==> src/rtl/lsp_prev_compose_fsm.sv <==
// lsp_prev_compose_fsm
// Composes ten LSP values from the previous-frame predictor:
//   acc = L_mult(lsp_ele[j], fg_sum[j]); acc = L_mac(acc, freq_prev[k][j], fg[k][j]) k=0..3
//   lsp[j] = extract_h(acc)
// The multiply/accumulate arithmetic is external and combinational; this block
// sequences the memory reads, the operand steering and the scratch writes.
// Optional build macro: LSP_PREV_COMPOSE_ROUND_EN selects a rounding, saturating
// extract of the high half instead of plain truncation. Timing is identical either way.
module lsp_prev_compose_fsm (
  input  logic        clk,
  input  logic        reset,
  input  logic        start,
  output logic        done,
  input  logic [10:0] lspEleAddr,
  input  logic [10:0] freqPrevAddr,
  input  logic [10:0] lspAddr,
  input  logic [11:0] fgAddr,
  input  logic [11:0] fgSumAddr,
  output logic [10:0] readAddr,
  input  logic [31:0] readIn,
  output logic [11:0] constantMemAddr,
  input  logic [31:0] constantMemIn,
  output logic [10:0] writeAddr,
  output logic [31:0] writeOut,
  output logic        writeEn,
  output logic [15:0] L_mult_a,
  output logic [15:0] L_mult_b,
  input  logic [31:0] L_mult_in,
  output logic [15:0] L_mac_a,
  output logic [15:0] L_mac_b,
  output logic [31:0] L_mac_c,
  input  logic [31:0] L_mac_in,
  output logic [15:0] add_a,
  output logic [15:0] add_b,
  input  logic [15:0] add_in
);

  typedef enum logic [3:0] {
    IDLE      = 4'd0,
    FETCH_ELE = 4'd1,
    WAIT_ELE  = 4'd2,
    MULT      = 4'd3,
    MAC_FETCH = 4'd4,
    MAC_WAIT  = 4'd5,
    MAC       = 4'd6,
    WRITE     = 4'd7,
    DONE      = 4'd8
  } state_t;

  state_t      state_r, state_nxt_s;
  logic [3:0]  j_r, j_nxt_s;
  logic [1:0]  k_r, k_nxt_s;
  logic [31:0] acc_r, acc_nxt_s;

  logic [10:0] ele_addr_s;
  logic [10:0] fp_addr_s;
  logic [10:0] lsp_addr_s;
  logic [11:0] fgsum_addr_s;
  logic [11:0] fg_addr_s;
  logic [15:0] result_s;

  // Only the low halves of the data words and no adder result are consumed.
  logic unused_inputs_s;
  assign unused_inputs_s = ^{add_in, readIn[31:16], constantMemIn[31:16]};

  // High half of the accumulator, optionally rounded with saturation at the top.
  function automatic logic [15:0] extract_h(input logic [31:0] acc);
    logic [31:0] rounded;
    rounded = acc + 32'h0000_8000;
`ifdef LSP_PREV_COMPOSE_ROUND_EN
    if ($signed(acc) >= $signed(32'h7FFF_8000)) begin
      extract_h = 16'h7FFF;
    end else begin
      extract_h = rounded[31:16];
    end
`else
    extract_h = acc[31:16] | (rounded[15:0] & 16'h0000);
`endif
  endfunction

  // Element / tap addresses; 16-word stride between predictor rows.
  always_comb begin
    ele_addr_s   = lspEleAddr + {7'd0, j_r};
    lsp_addr_s   = lspAddr + {7'd0, j_r};
    fp_addr_s    = freqPrevAddr + {5'd0, k_r, 4'd0} + {7'd0, j_r};
    fgsum_addr_s = fgSumAddr + {8'd0, j_r};
    fg_addr_s    = fgAddr + {6'd0, k_r, 4'd0} + {8'd0, j_r};
    result_s     = extract_h(acc_r);
  end

  // State, loop counters and accumulator; reset aborts any run in progress.
  always_ff @(posedge clk or negedge reset) begin
    if (!reset) begin
      state_r <= IDLE;
      j_r     <= 4'd0;
      k_r     <= 2'd0;
      acc_r   <= 32'd0;
    end else begin
      state_r <= state_nxt_s;
      j_r     <= j_nxt_s;
      k_r     <= k_nxt_s;
      acc_r   <= acc_nxt_s;
    end
  end

  // Next-state decode and per-state output steering; unused outputs stay zero.
  always_comb begin
    state_nxt_s     = state_r;
    j_nxt_s         = j_r;
    k_nxt_s         = k_r;
    acc_nxt_s       = acc_r;
    done            = 1'b0;
    readAddr        = 11'd0;
    constantMemAddr = 12'd0;
    writeAddr       = 11'd0;
    writeOut        = 32'd0;
    writeEn         = 1'b0;
    L_mult_a        = 16'd0;
    L_mult_b        = 16'd0;
    L_mac_a         = 16'd0;
    L_mac_b         = 16'd0;
    L_mac_c         = 32'd0;
    add_a           = 16'd0;
    add_b           = 16'd0;
    case (state_r)
      IDLE: begin
        if (start) begin
          state_nxt_s = FETCH_ELE;
          j_nxt_s     = 4'd0;
          k_nxt_s     = 2'd0;
        end else begin
          state_nxt_s = IDLE;
        end
      end
      FETCH_ELE: begin
        // Address is held through the wait cycle so the read data is still
        // for this element when it is consumed.
        readAddr        = ele_addr_s;
        constantMemAddr = fgsum_addr_s;
        state_nxt_s     = WAIT_ELE;
      end
      WAIT_ELE: begin
        readAddr        = ele_addr_s;
        constantMemAddr = fgsum_addr_s;
        state_nxt_s     = MULT;
      end
      MULT: begin
        L_mult_a    = readIn[15:0];
        L_mult_b    = constantMemIn[15:0];
        acc_nxt_s   = L_mult_in;
        state_nxt_s = MAC_FETCH;
      end
      MAC_FETCH: begin
        readAddr        = fp_addr_s;
        constantMemAddr = fg_addr_s;
        state_nxt_s     = MAC_WAIT;
      end
      MAC_WAIT: begin
        readAddr        = fp_addr_s;
        constantMemAddr = fg_addr_s;
        state_nxt_s     = MAC;
      end
      MAC: begin
        L_mac_a   = readIn[15:0];
        L_mac_b   = constantMemIn[15:0];
        L_mac_c   = acc_r;
        acc_nxt_s = L_mac_in;
        if (k_r == 2'd3) begin
          state_nxt_s = WRITE;
        end else begin
          k_nxt_s     = k_r + 2'd1;
          state_nxt_s = MAC_FETCH;
        end
      end
      WRITE: begin
        writeEn   = 1'b1;
        writeAddr = lsp_addr_s;
        writeOut  = {{16{result_s[15]}}, result_s};
        k_nxt_s   = 2'd0;
        if (j_r == 4'd9) begin
          state_nxt_s = DONE;
        end else begin
          j_nxt_s     = j_r + 4'd1;
          state_nxt_s = FETCH_ELE;
        end
      end
      DONE: begin
        done        = 1'b1;
        j_nxt_s     = 4'd0;
        state_nxt_s = IDLE;
      end
      default: begin
        state_nxt_s = IDLE;
        j_nxt_s     = 4'd0;
        k_nxt_s     = 2'd0;
        acc_nxt_s   = 32'd0;
      end
    endcase
  end

endmodule

==> config.mk <==
export PLATFORM = ihp-sg13g2
export DESIGN_NAME = lsp_prev_compose_fsm
export DESIGN_NICKNAME = d
export VERILOG_FILES = /design/src/rtl/lsp_prev_compose_fsm.sv
export SDC_FILE = /design/constraint.sdc
export NUM_CORES = 1
export LEC_CHECK = 0
export ABC_CLOCK_PERIOD_IN_PS = 1480
export BUFFER_PORTS_ARGS = -buffer_cell sg13g2_buf_4
export CAP_MARGIN = 15
export CELL_PAD_IN_SITES_DETAIL_PLACEMENT = 1
export CELL_PAD_IN_SITES_GLOBAL_PLACEMENT = 2
export CORE_AREA = 20 20 223 226
export DETAILED_ROUTE_END_ITERATION = 12
export DIE_AREA = 0 0 243 246
export PLACE_DENSITY_LB_ADDON = 0.25
export SLEW_MARGIN = 20
export SYNTH_ARGS = -nofsm -noshare
export SYNTH_HDL_FRONTEND = slang
export SYNTH_SLANG_ARGS = --single-unit
==> constraint.sdc <==
create_clock -name clk -period 1.48 [get_ports clk]
set_input_delay 0.296 -clock clk [delete_from_list [all_inputs] [get_ports clk]]
set_output_delay 0.296 -clock clk [all_outputs]
set_load 0.05 [all_outputs]
==> impl_metrics.tcl, run 1 <==
set metrics [dict create \
    cts_tree "done" \
    slowest_delay_ns 0.23 \
    syn_inst 691 \
    numCtsBuffers 9 \
    slew-limit-headroom_pct 89.9 \
    worstRegToRegCells 10 \
    fin_ws_ns -0.419 \
    power_density_mw_per_mm2 722 \
    timing.rr.start "j_r[0]" \
    synth-main-ff-cell "dfrbpq_1" \
    vdd_drop_max_mv 15.0 \
    grt_use_metal2_pct 16.2 \
    vias_per_cell 5.02 \
    r2r_slack_ns 0.13 \
    timing_hold_violations_final 0 \
    criticalPathCategory "flip-flop to output port" \
    grt_overflow 0 \
    rsz0062_at_grt "yes" \
    fp-row-count 53 \
    num_antenna_cells 0 \
    crit_slowest_cell "a221oi_1" \
    clk_latency_ns 0.18 \
    synth_compound_area_share_pct 15.6 \
    hp-class "flip-flop to flip-flop" \
    routedWlPerCell_um 30.1 \
    cts_sinks 42 \
    setup_tns_ns -9.03 \
    synth_comb_area_leader "simple AND/OR/NAND/NOR gates" \
    drt-initial-drc-count 149 \
    p_leak_uw 1.62 \
    startpoint_type "flip-flop" \
    synth_xor_area_share_pct 11.8 \
    die_w_um 243 \
    critPathRequiredTime_ns 1.18 \
    ios 400 \
    timing.rr.end "j_r[2]" \
    ys_ff_latch 42 \
    grt_max_degree 9 \
    layout.nets 1358 \
    status "finished, violations left" \
    drt_wl_total_um 34800 \
    grt_pass1_vias 6694 \
    grtUsageTotal_pct 7.35 \
    drv_fanout 0 \
    port_buffers 319 \
    num_vias 5814 \
    cp_max_fo 5 \
    violations "setup timing" \
    nWellTaps 0 \
    cp.arrival_ns 1.60 \
    drtAntennaViolNets 0 \
    crit_family "compound AO/OA/AOI/OAI gates" \
    finClkSkew_ns 0.00301 \
    grt_pass1_wl_um 49700 \
    routabilityCongestion 0.634 \
    maxCapViolCount 0 \
    timing.fmax_mhz 527 \
    final_common_cell "buf_4" \
    busiest_layer "Metal2" \
    antenna_found_initial 0 \
    crit_path_end "readAddr[6]" \
    yosys.area_share.simple_pct 34.5 \
    die-area_mm2 0.0598 \
    core_area_mm2 0.0406 \
    yosysSeqAreaShare_pct 25.3 \
    yosysUniqueCellTypes 31 \
    min_period_ns 1.90 \
    crit_chain "buf_8 > a21o_1 > a221oi_1 > nand3b_1 > a221oi_1 > nor4_2 > nor3_1 > a21o_2 > buf_8" \
    postCtsHoldBufs 0 \
    post-route-drc-count 0 \
    worst_pin_slew_ns 0.253 \
    grtUsagemetal3_pct 13.4 \
    clkTransAtPathRegs_ns 0.03 \
    cts_buffer_depth 2 \
    crit_path_end_kind "output port" \
    setup_violations 42 \
    hpwl_um 30000 \
    crit_cells 9 \
    gr-usage-metal4_pct 0 \
    area_growth_pct 97.0 \
    synthMuxAreaShare_pct 0.223 \
    yosysWarnings 1 \
    hold_ws_ns 0.278 \
    start_util_pct 20.0 \
    final_cell_mix "buf_4, buf_1, buf_8" \
    layout-drive-gt1-share_pct 40.2 \
    post-route-period-util_pct 128 \
    dr.pass1.iters 4 \
    syn_area_mm2 0.00812 \
    htreeDepth 3 \
    crit_start "j_r[0]" \
    slew_violations 0 \
    root_buffer "buf_8" \
    synth.avg_cell_area_um2 11.8 \
    chipHeight_um 246 \
    cp_num_buf_inv 2 \
]
-- metrics by stage --
step	total power [uW]	worst slack (ns)	instances	utilization (%)	area, um^2
2_1_floorplan	6650	-0.312	722	-	8780
3_3_place_gp	9200	-0.368	1098	33.6	13600
3_5_place_dp	9240	-0.377	1098	33.6	13600
4_1_cts	10700	-0.452	1134	36.0	14600
5_1_grt	12200	-0.561	1158	39.4	16000
6_report	11500	-0.419	1158	39.4	16000
-- per-layer routing --
metal,up-vias,routed length [um]
Metal1,3159,-
Metal2,2637,17400
Metal3,18,17300
Metal4,0,107
Metal5,-,0
-- report_power, final --
part / internal [uW] / switching, uW
Sequential: 2280 / 219
Combinational: 3910 / 4360
Clock: 459 / 320
-- Yosys cell counts, types with 4 or more instances --
| cell type | number | area, um^2 |
|---|---|---|
| nor2_1 | 36 | 261 |
| nand2_1 | 106 | 769 |
| and2_1 | 119 | 1080 |
| nand3_1 | 12 | 109 |
| xnor2_1 | 45 | 653 |
| and3_1 | 8 | 102 |
| nand4_1 | 7 | 76.2 |
| a21oi_1 | 20 | 181 |
| or3_1 | 4 | 50.8 |
| a21o_1 | 9 | 114 |
| inv_1 | 32 | 174 |
| or2_1 | 8 | 72.6 |
| a22oi_1 | 42 | 456 |
| buf_1 | 91 | 660 |
| nor4_1 | 4 | 43.5 |
| dfrbpq_1 | 42 | 2060 |
| nor2b_1 | 4 | 36.3 |
| nor3_1 | 11 | 99.8 |
| xor2_1 | 21 | 305 |
| buf_2 | 9 | 81.6 |
| o21ai_1 | 38 | 345 |
| a221oi_1 | 11 | 160 |
-- repair_timing --
item / in CTS / in global routing
setup endpoints to repair: 142 / 158
resized for setup: 88 / 138
setup buffers: 37 / 32
pin swaps: 50 / 85
-- area by class of cell --
cell class / instances / area (um^2)
clock inverters: 6 / 32.7
multi-input cells: 514 / 5260
flip-flops and latches: 42 / 2070
repair buffers: 523 / 8010
fillers: 2952 / 24600
inverters: 32 / 191
clock buffers: 9 / 212
tie cells: 32 / 232
-- state kept, by name (all words and copies together) (netlist names) --
register / flops
k_r: 2
j_r: 4
acc_r: 32
state_r: 4
-- cells by family after synthesis --
logic type / Yosys count
multiplexers: 1
flip-flops: 42
AND/OR/NAND/NOR: 326
XOR/XNOR: 66
buffers and inverters: 134
AO/OA/AOI/OAI: 121
other: 1
-- worst register-to-register path, stage by stage (launching register included) --
cell and delay, ns:
dfrbpq_2 0.23, buf_1 0.11, buf_8 0.08, buf_16 0.06, buf_2 0.09, nor2b_2 0.11, nand3b_1 0.12, a221oi_1 0.16
buf_2 0.13, o21ai_1 0.07, o21ai_1 0.05
-- worst min path at each step --
stage	slack, ns	to	depth (start not counted)	from
floorplan	0.26	acc_r[0]	2	acc_r[0]
global placement	0.27	acc_r[14]	2	acc_r[14]
detailed placement	0.27	acc_r[12]	2	acc_r[12]
CTS	0.28	acc_r[12]	2	acc_r[12]
global route	0.29	acc_r[15]	2	acc_r[15]
finish	0.28	acc_r[12]	2	acc_r[12]
No activity file was read; power rests on OpenSTA's default activity.
==> inputs of run 2 (changes only) <==
--- a/config.mk
+++ b/config.mk
@@ -5,14 +5,15 @@
 export SDC_FILE = /design/constraint.sdc
 export NUM_CORES = 1
 export LEC_CHECK = 0
+export ABC_AREA = 1
 export ABC_CLOCK_PERIOD_IN_PS = 1480
 export BUFFER_PORTS_ARGS = -buffer_cell sg13g2_buf_4
 export CAP_MARGIN = 15
 export CELL_PAD_IN_SITES_DETAIL_PLACEMENT = 1
 export CELL_PAD_IN_SITES_GLOBAL_PLACEMENT = 2
-export CORE_AREA = 20 20 223 226
+export CORE_AREA = 20 20 227 230
 export DETAILED_ROUTE_END_ITERATION = 12
-export DIE_AREA = 0 0 243 246
+export DIE_AREA = 0 0 247 250
 export PLACE_DENSITY_LB_ADDON = 0.25
 export SLEW_MARGIN = 20
 export SYNTH_ARGS = -nofsm -noshare
==> run 2 against run 1 <==
  * Non-clock buffer count rose by 15
  * The run still ends with setup timing unresolved
  * Global-route usage decreased by 0.30 points
  * Routed wire length up 0.17%
  * Die area is 3.3% higher
==> impl_metrics.tcl, run 2 <==
set metrics [dict create \
    gr-usage-metal4_pct 0 \
    reg_top3 "acc_r x32, j_r x4, state_r x4" \
    htreeDepth 3 \
    cts_sinks 42 \
    violations "setup timing" \
    preCtsSetupSlack_ns -0.507 \
    hp-class "flip-flop to flip-flop" \
    rsz0062_at_grt "yes" \
    power_uw 3070 \
    grt_use_metal2_pct 17.3 \
    grt_overflow 0 \
    timing.rr.start "state_r[2]" \
    crit_start "j_r[0]" \
    cp.arrival_ns 1.70 \
    min_period_ns 2.00 \
    synthTopCellsByCount "nor2_1, nand2_1, inv_1" \
    die-area_mm2 0.0618 \
    area_growth_pct 115 \
    syn_inst 724 \
    clkTransAtPathRegs_ns 0.03 \
    regMostFlops "acc_r" \
    yosysWarnings 1 \
    largest_register_ffs 32 \
    cp_max_fo 5 \
    layout.nets 1427 \
    routedWlPerCell_um 28.4 \
    hold_end "acc_r[2]" \
    startpoint_type "flip-flop" \
    critPathRequiredTime_ns 1.18 \
    layout-drive-gt1-share_pct 46.8 \
    fp-row-count 54 \
    drt_wl_total_um 34900 \
    worstRegToRegCells 15 \
    busiest_layer "Metal2" \
    seq_area_mm2 0.00207 \
    post-route-period-util_pct 135 \
    yosys-top-cells-area "dfrbpq_1, nor2_1, nand2_1" \
    p_leak_uw 1.69 \
    port_buffers 319 \
    multi_input_area_mm2 0.00483 \
    timing_hold_violations_final 0 \
    dp.cells 1152 \
    synth_top_area_share_pct 27.1 \
    yosysUniqueCellTypes 29 \
    worstHoldStart "acc_r[2]" \
    grt_pass1_wl_um 48200 \
    antenna_found_initial 0 \
    synth.avg_cell_area_um2 10.5 \
    ys_ff_latch 42 \
    chipHeight_um 250 \
    worst_pin_slew_ns 0.229 \
    vias_per_cell 4.75 \
    num_vias 5837 \
    r2r_slack_ns 0.12 \
    synth_top_cell_by_area "dfrbpq_1" \
    grt_max_degree 9 \
    numCtsBuffers 9 \
    synth-main-ff-cell "dfrbpq_1" \
    crit_path_end_kind "output port" \
    setup_violations 31 \
    drv_fanout 0 \
    grt_pass1_vias 6401 \
    timing.rr.end "k_r[1]" \
    final_common_cell "buf_4" \
    grtUsageTotal_pct 7.05 \
    criticalPathCategory "flip-flop to output port" \
    post-route-drc-count 0 \
    nWellTaps 0 \
    num_antenna_cells 0 \
    cts_buffer_depth 2 \
    yosysSeqAreaShare_pct 27.1 \
    ios 400 \
    syn_area_mm2 0.00759 \
    core_area_mm2 0.0421 \
    status "finished, violations left" \
    yosysMostFrequentCell "nor2_1" \
    drtAntennaViolNets 0 \
    routabilityCongestion 0.580 \
    dr.pass1.iters 4 \
    finClkSkew_ns 0.00387 \
    slew_violations 0 \
    fin_ws_ns -0.519 \
    stdcell_count 1228 \
    power_density_mw_per_mm2 188 \
    die_w_um 247 \
    final_cell_mix "buf_4, buf_1, buf_8" \
    holdPathStages 2 \
    slew-limit-headroom_pct 90.8 \
    vdd_drop_max_mv 9.72 \
    cts_tree "done" \
    start_util_pct 18.0 \
    clk_latency_ns 0.18 \
    maxCapViolCount 0 \
    grtUsagemetal3_pct 11.6 \
    nFillCells 3082 \
    hpwl_um 29600 \
    timing.fmax_mhz 500 \
    root_buffer "buf_8" \
    drt-initial-drc-count 170 \
]
-- run 2: metrics by stage --
step | hold WS [ns] | util [%] | setup TNS (ns) | instance area [um^2]
final | 0.283 | 38.8 | -9.21 | 16300
after global routing | 0.295 | 38.8 | -17.48 | 16300
after CTS | 0.288 | 33.8 | -10.84 | 14200
after detailed placement | 0.279 | 31.4 | -7.20 | 13200
after global placement | 0.275 | 31.4 | -7.45 | 13200
after floorplan | 0.264 | - | -7.56 | 8250
-- run 2: worst max path at each step --
stage,endpoint,slack [ns],depth (start not counted)
5_1_grt,constantMemAddr[10],-0.73,15
6_report,constantMemAddr[10],-0.52,15
2_1_floorplan,constantMemAddr[10],-0.39,10
4_1_cts,constantMemAddr[10],-0.57,15
3_5_place_dp,constantMemAddr[11],-0.51,16
3_3_place_gp,constantMemAddr[11],-0.47,16
-- run 2: power by group --
part	switching, uW	internal, uW
Combinational	362	351
Sequential	12.6	1540
Clock	338	467
Total	712	2350
-- run 2: final cells by class --
cell class / count / share of cell area (%)
repair buffers: 538 / 51.1
multi-input cells: 497 / 29.5
flip-flops and latches: 42 / 12.7
inverters: 103 / 3.71
tie cells: 32 / 1.42
clock buffers: 10 / 1.34
clock inverters: 6 / 0.200
-- run 2: layer usage --
metal / vias to the layer above / part of all wire, % / wire length, um
Metal1: 3219 / - / -
Metal5: - / 0 / 0
Metal4: 0 / 0.82 / 287
Metal2: 2592 / 56 / 19400
Metal3: 26 / 44 / 15200
-- run 2: cells by family (layout without fill, tap and decap cells) --
family                    count (synthesis)  in the layout  share of synthesized area, %
buffers and inverters                   184            657                          16.4
and+or+nand+nor                         385            385                          40.9
xor gates and xnor gates                 16             16                          3.06
other                                     1             32                        0.0957
DFF                                      42             42                          27.1
AOI/OAI and AO/OA                        96             96                          12.5
-- run 2: timing repair --
action / CTS / global route
setup buffers: 31 / 45
endpoints found under the setup margin: 150 / 139
hold endpoints to repair: 0 / 0
pin swaps: 20 / 48
hold buffers: 0 / 0
resized for setup: 90 / 261
-- run 2: critical path, cell delays in order, from the launching register on --
cell	delay, ns
dfrbpq_2	0.23
nand2_2	0.06
o21ai_1	0.17
nand2_2	0.10
nand2_2	0.05
nand2_2	0.06
nand2_2	0.05
nand2_2	0.06
nor2_2	0.07
nand2_2	0.07
nor3_2	0.15
nand3_1	0.14
buf_1	0.10
nand3_1	0.04
o21ai_1	0.06
buf_4	0.12
==> inputs of run 3 (changes only) <==
--- a/config.mk
+++ b/config.mk
@@ -19,3 +19,4 @@
 export SYNTH_ARGS = -nofsm -noshare
 export SYNTH_HDL_FRONTEND = slang
 export SYNTH_SLANG_ARGS = --single-unit
+export TNS_END_PERCENT = 20
==> run 3 against run 2 <==
  * Via count decreased by 1.7%
  * Die area unchanged
  * The run still ends with setup timing unresolved
  * Setup slack improved by 0.0092 ns
  * Clock skew increased by 0.0011 ns
  * Sequential share of layout area increased by 1.4 points
==> impl_metrics.tcl, run 3 (same netlist as run 2, synthesis figures left out) <==
set metrics [dict create \
    chipHeight_um 250 \
    layout.nets 1418 \
    power_density_mw_per_mm2 207 \
    num_antenna_cells 0 \
    antenna_found_initial 0 \
    hpwl_um 28800 \
    area_growth_pct 93.9 \
    power_uw 3040 \
    timing_hold_violations_final 0 \
    cp.arrival_ns 1.69 \
    min_period_ns 1.99 \
    rsz0062_at_grt "yes" \
    fin_util_pct 34.9 \
    fp-row-count 54 \
    regMostFlops "acc_r" \
    die-area_mm2 0.0618 \
    hold_ws_ns 0.283 \
    slowest_delay_ns 0.19 \
    grt_max_degree 9 \
    finClkSkew_ns 0.00493 \
    num_vias 5736 \
    routabilityCongestion 0.594 \
    routedWlPerCell_um 27.3 \
    start_util_pct 18.0 \
    criticalPathCategory "flip-flop to output port" \
    setup_violations 29 \
    drv_fanout 0 \
    worstRegToRegCells 9 \
    grt_pass1_vias 6362 \
    root_buffer "buf_8" \
    port_buffers 319 \
    startpoint_type "flip-flop" \
    crit_slowest_cell "dfrbpq_2" \
    nWellTaps 0 \
    largest_register_ffs 32 \
    cts_tree "done" \
    reg_top3 "acc_r x32, j_r x4, state_r x4" \
    crit_path_frequent_cell "buf_1" \
    cp_max_fo 4 \
    crit_path_end_kind "output port" \
    drtAntennaViolNets 0 \
    drt_wl_total_um 33200 \
    cts_buffer_depth 2 \
    cts_sinks 42 \
    stdcell_count 1218 \
    worst_pin_slew_ns 0.223 \
    core_area_mm2 0.0421 \
    clkTransAtPathRegs_ns 0.03 \
    grt_overflow 0 \
    vdd_drop_max_mv 5.06 \
    htreeDepth 3 \
    final_cell_mix "buf_4, buf_1, nand2_1" \
    drt-initial-drc-count 149 \
    timing.rr.end "acc_r[28]" \
    nFillCells 3240 \
    final_common_cell "buf_4" \
    status "finished, violations left" \
    clk_latency_ns 0.18 \
    violations "setup timing" \
    die_w_um 247 \
    ios 400 \
    crit_chain "buf_8 > buf_8 > xor2_1 > nand2_1 > buf_1 > buf_1 > buf_1 > buf_1 > buf_1 > buf_1 > buf_1 > buf_1 > buf_1 > buf_2 > buf_1 > buf_1 > nor2b_2 > buf_8" \
    maxCapViolCount 0 \
    holdPathStages 2 \
    post-route-period-util_pct 134 \
    worstHoldStart "acc_r[12]" \
    grt_pass1_wl_um 48100 \
    fin_ws_ns -0.510 \
    timing.rr.start "state_r[3]" \
    p_leak_uw 1.73 \
    hp-class "flip-flop to flip-flop" \
    r2r_slack_ns 0.16 \
    preCtsSetupSlack_ns -0.460 \
    post-route-drc-count 0 \
    cp_num_buf_inv 15 \
    critPathRequiredTime_ns 1.18 \
    numCtsBuffers 9 \
    grtUsageTotal_pct 6.98 \
    slew-limit-headroom_pct 91.1 \
    hold_end "acc_r[12]" \
    vias_per_cell 4.71 \
    slew_violations 0 \
    dp.cells 1155 \
    dr.pass1.iters 4 \
    crit_family "buffers and inverters" \
    layout-drive-gt1-share_pct 39.7 \
    timing.fmax_mhz 503 \
]
run 3: changes by cell type in the layout (fill, tap and decap cells not counted), moves of 4 or more:
cell and delta:
nor2b_1 +10, buf_4 +78, buf_2 +12, nor2_1 +68, inv_2 -4, buf_16 -14, buf_8 -80, nor2_2 -68
buf_1 -6, nor2b_2 -10, inv_1 +6
run 3: report_power, final:
part	switching (uW)	total, uW	internal (uW)
combinational	352	701	349
sequential	12.6	1550	1540
clock	332	792	459
run 3: layer usage:
layer   share of wire (%)  GRT usage (%)  routed length (um)
Metal3                 46           11.4               15300
Metal5              0.021              0                   7
Metal2                 53           17.1               17700
Metal4               0.71              0                 236
run 3: worst max path at each step:
stage / slack, ns / end / startpoint / cells past startpoint
global route: -0.72 / constantMemAddr[11] / j_r[0] / 15
floorplan: -0.41 / constantMemAddr[10] / j_r[0] / 11
finish: -0.51 / writeAddr[1] / j_r[1] / 18
global placement: -0.40 / constantMemAddr[11] / fgAddr[0] / 14
CTS: -0.52 / writeAddr[1] / j_r[1] / 19
detailed placement: -0.46 / constantMemAddr[11] / fgSumAddr[0] / 16
run 3: layout make-up:
type                       instances  area [um^2]  area share [%]
clock buffer                       9          212            1.44
clock inverter                     6         32.7           0.222
inverter                         103          588            4.00
multi-input combinational        497         4540            30.9
sequential                        42         2070            14.1
tie                               32          232            1.58
timing repair buffer             529         7040            47.9
run 3: repair_timing:
action | 4_1_cts | 5_1_grt
pin swaps | 30 | 28
endpoints found under the setup margin | 135 | 137
hold buffers | 0 | 0
resized for setup | 78 | 73
setup buffers | 77 | 18
run 3: stage by stage:
step                      TNS [ns]  area [um^2]
after floorplan              -7.76         8080
after global placement       -6.04        13200
after detailed placement     -6.97        13200
after CTS                   -12.42        14400
after global routing        -20.59        14700
final                       -10.12        14700
run 3: tightest hold or removal path, delay by kind of cell, from the launching register on:
kind             cells  cell delay [ns]
DFF                  1             0.17
and+or+nand+nor      2             0.08
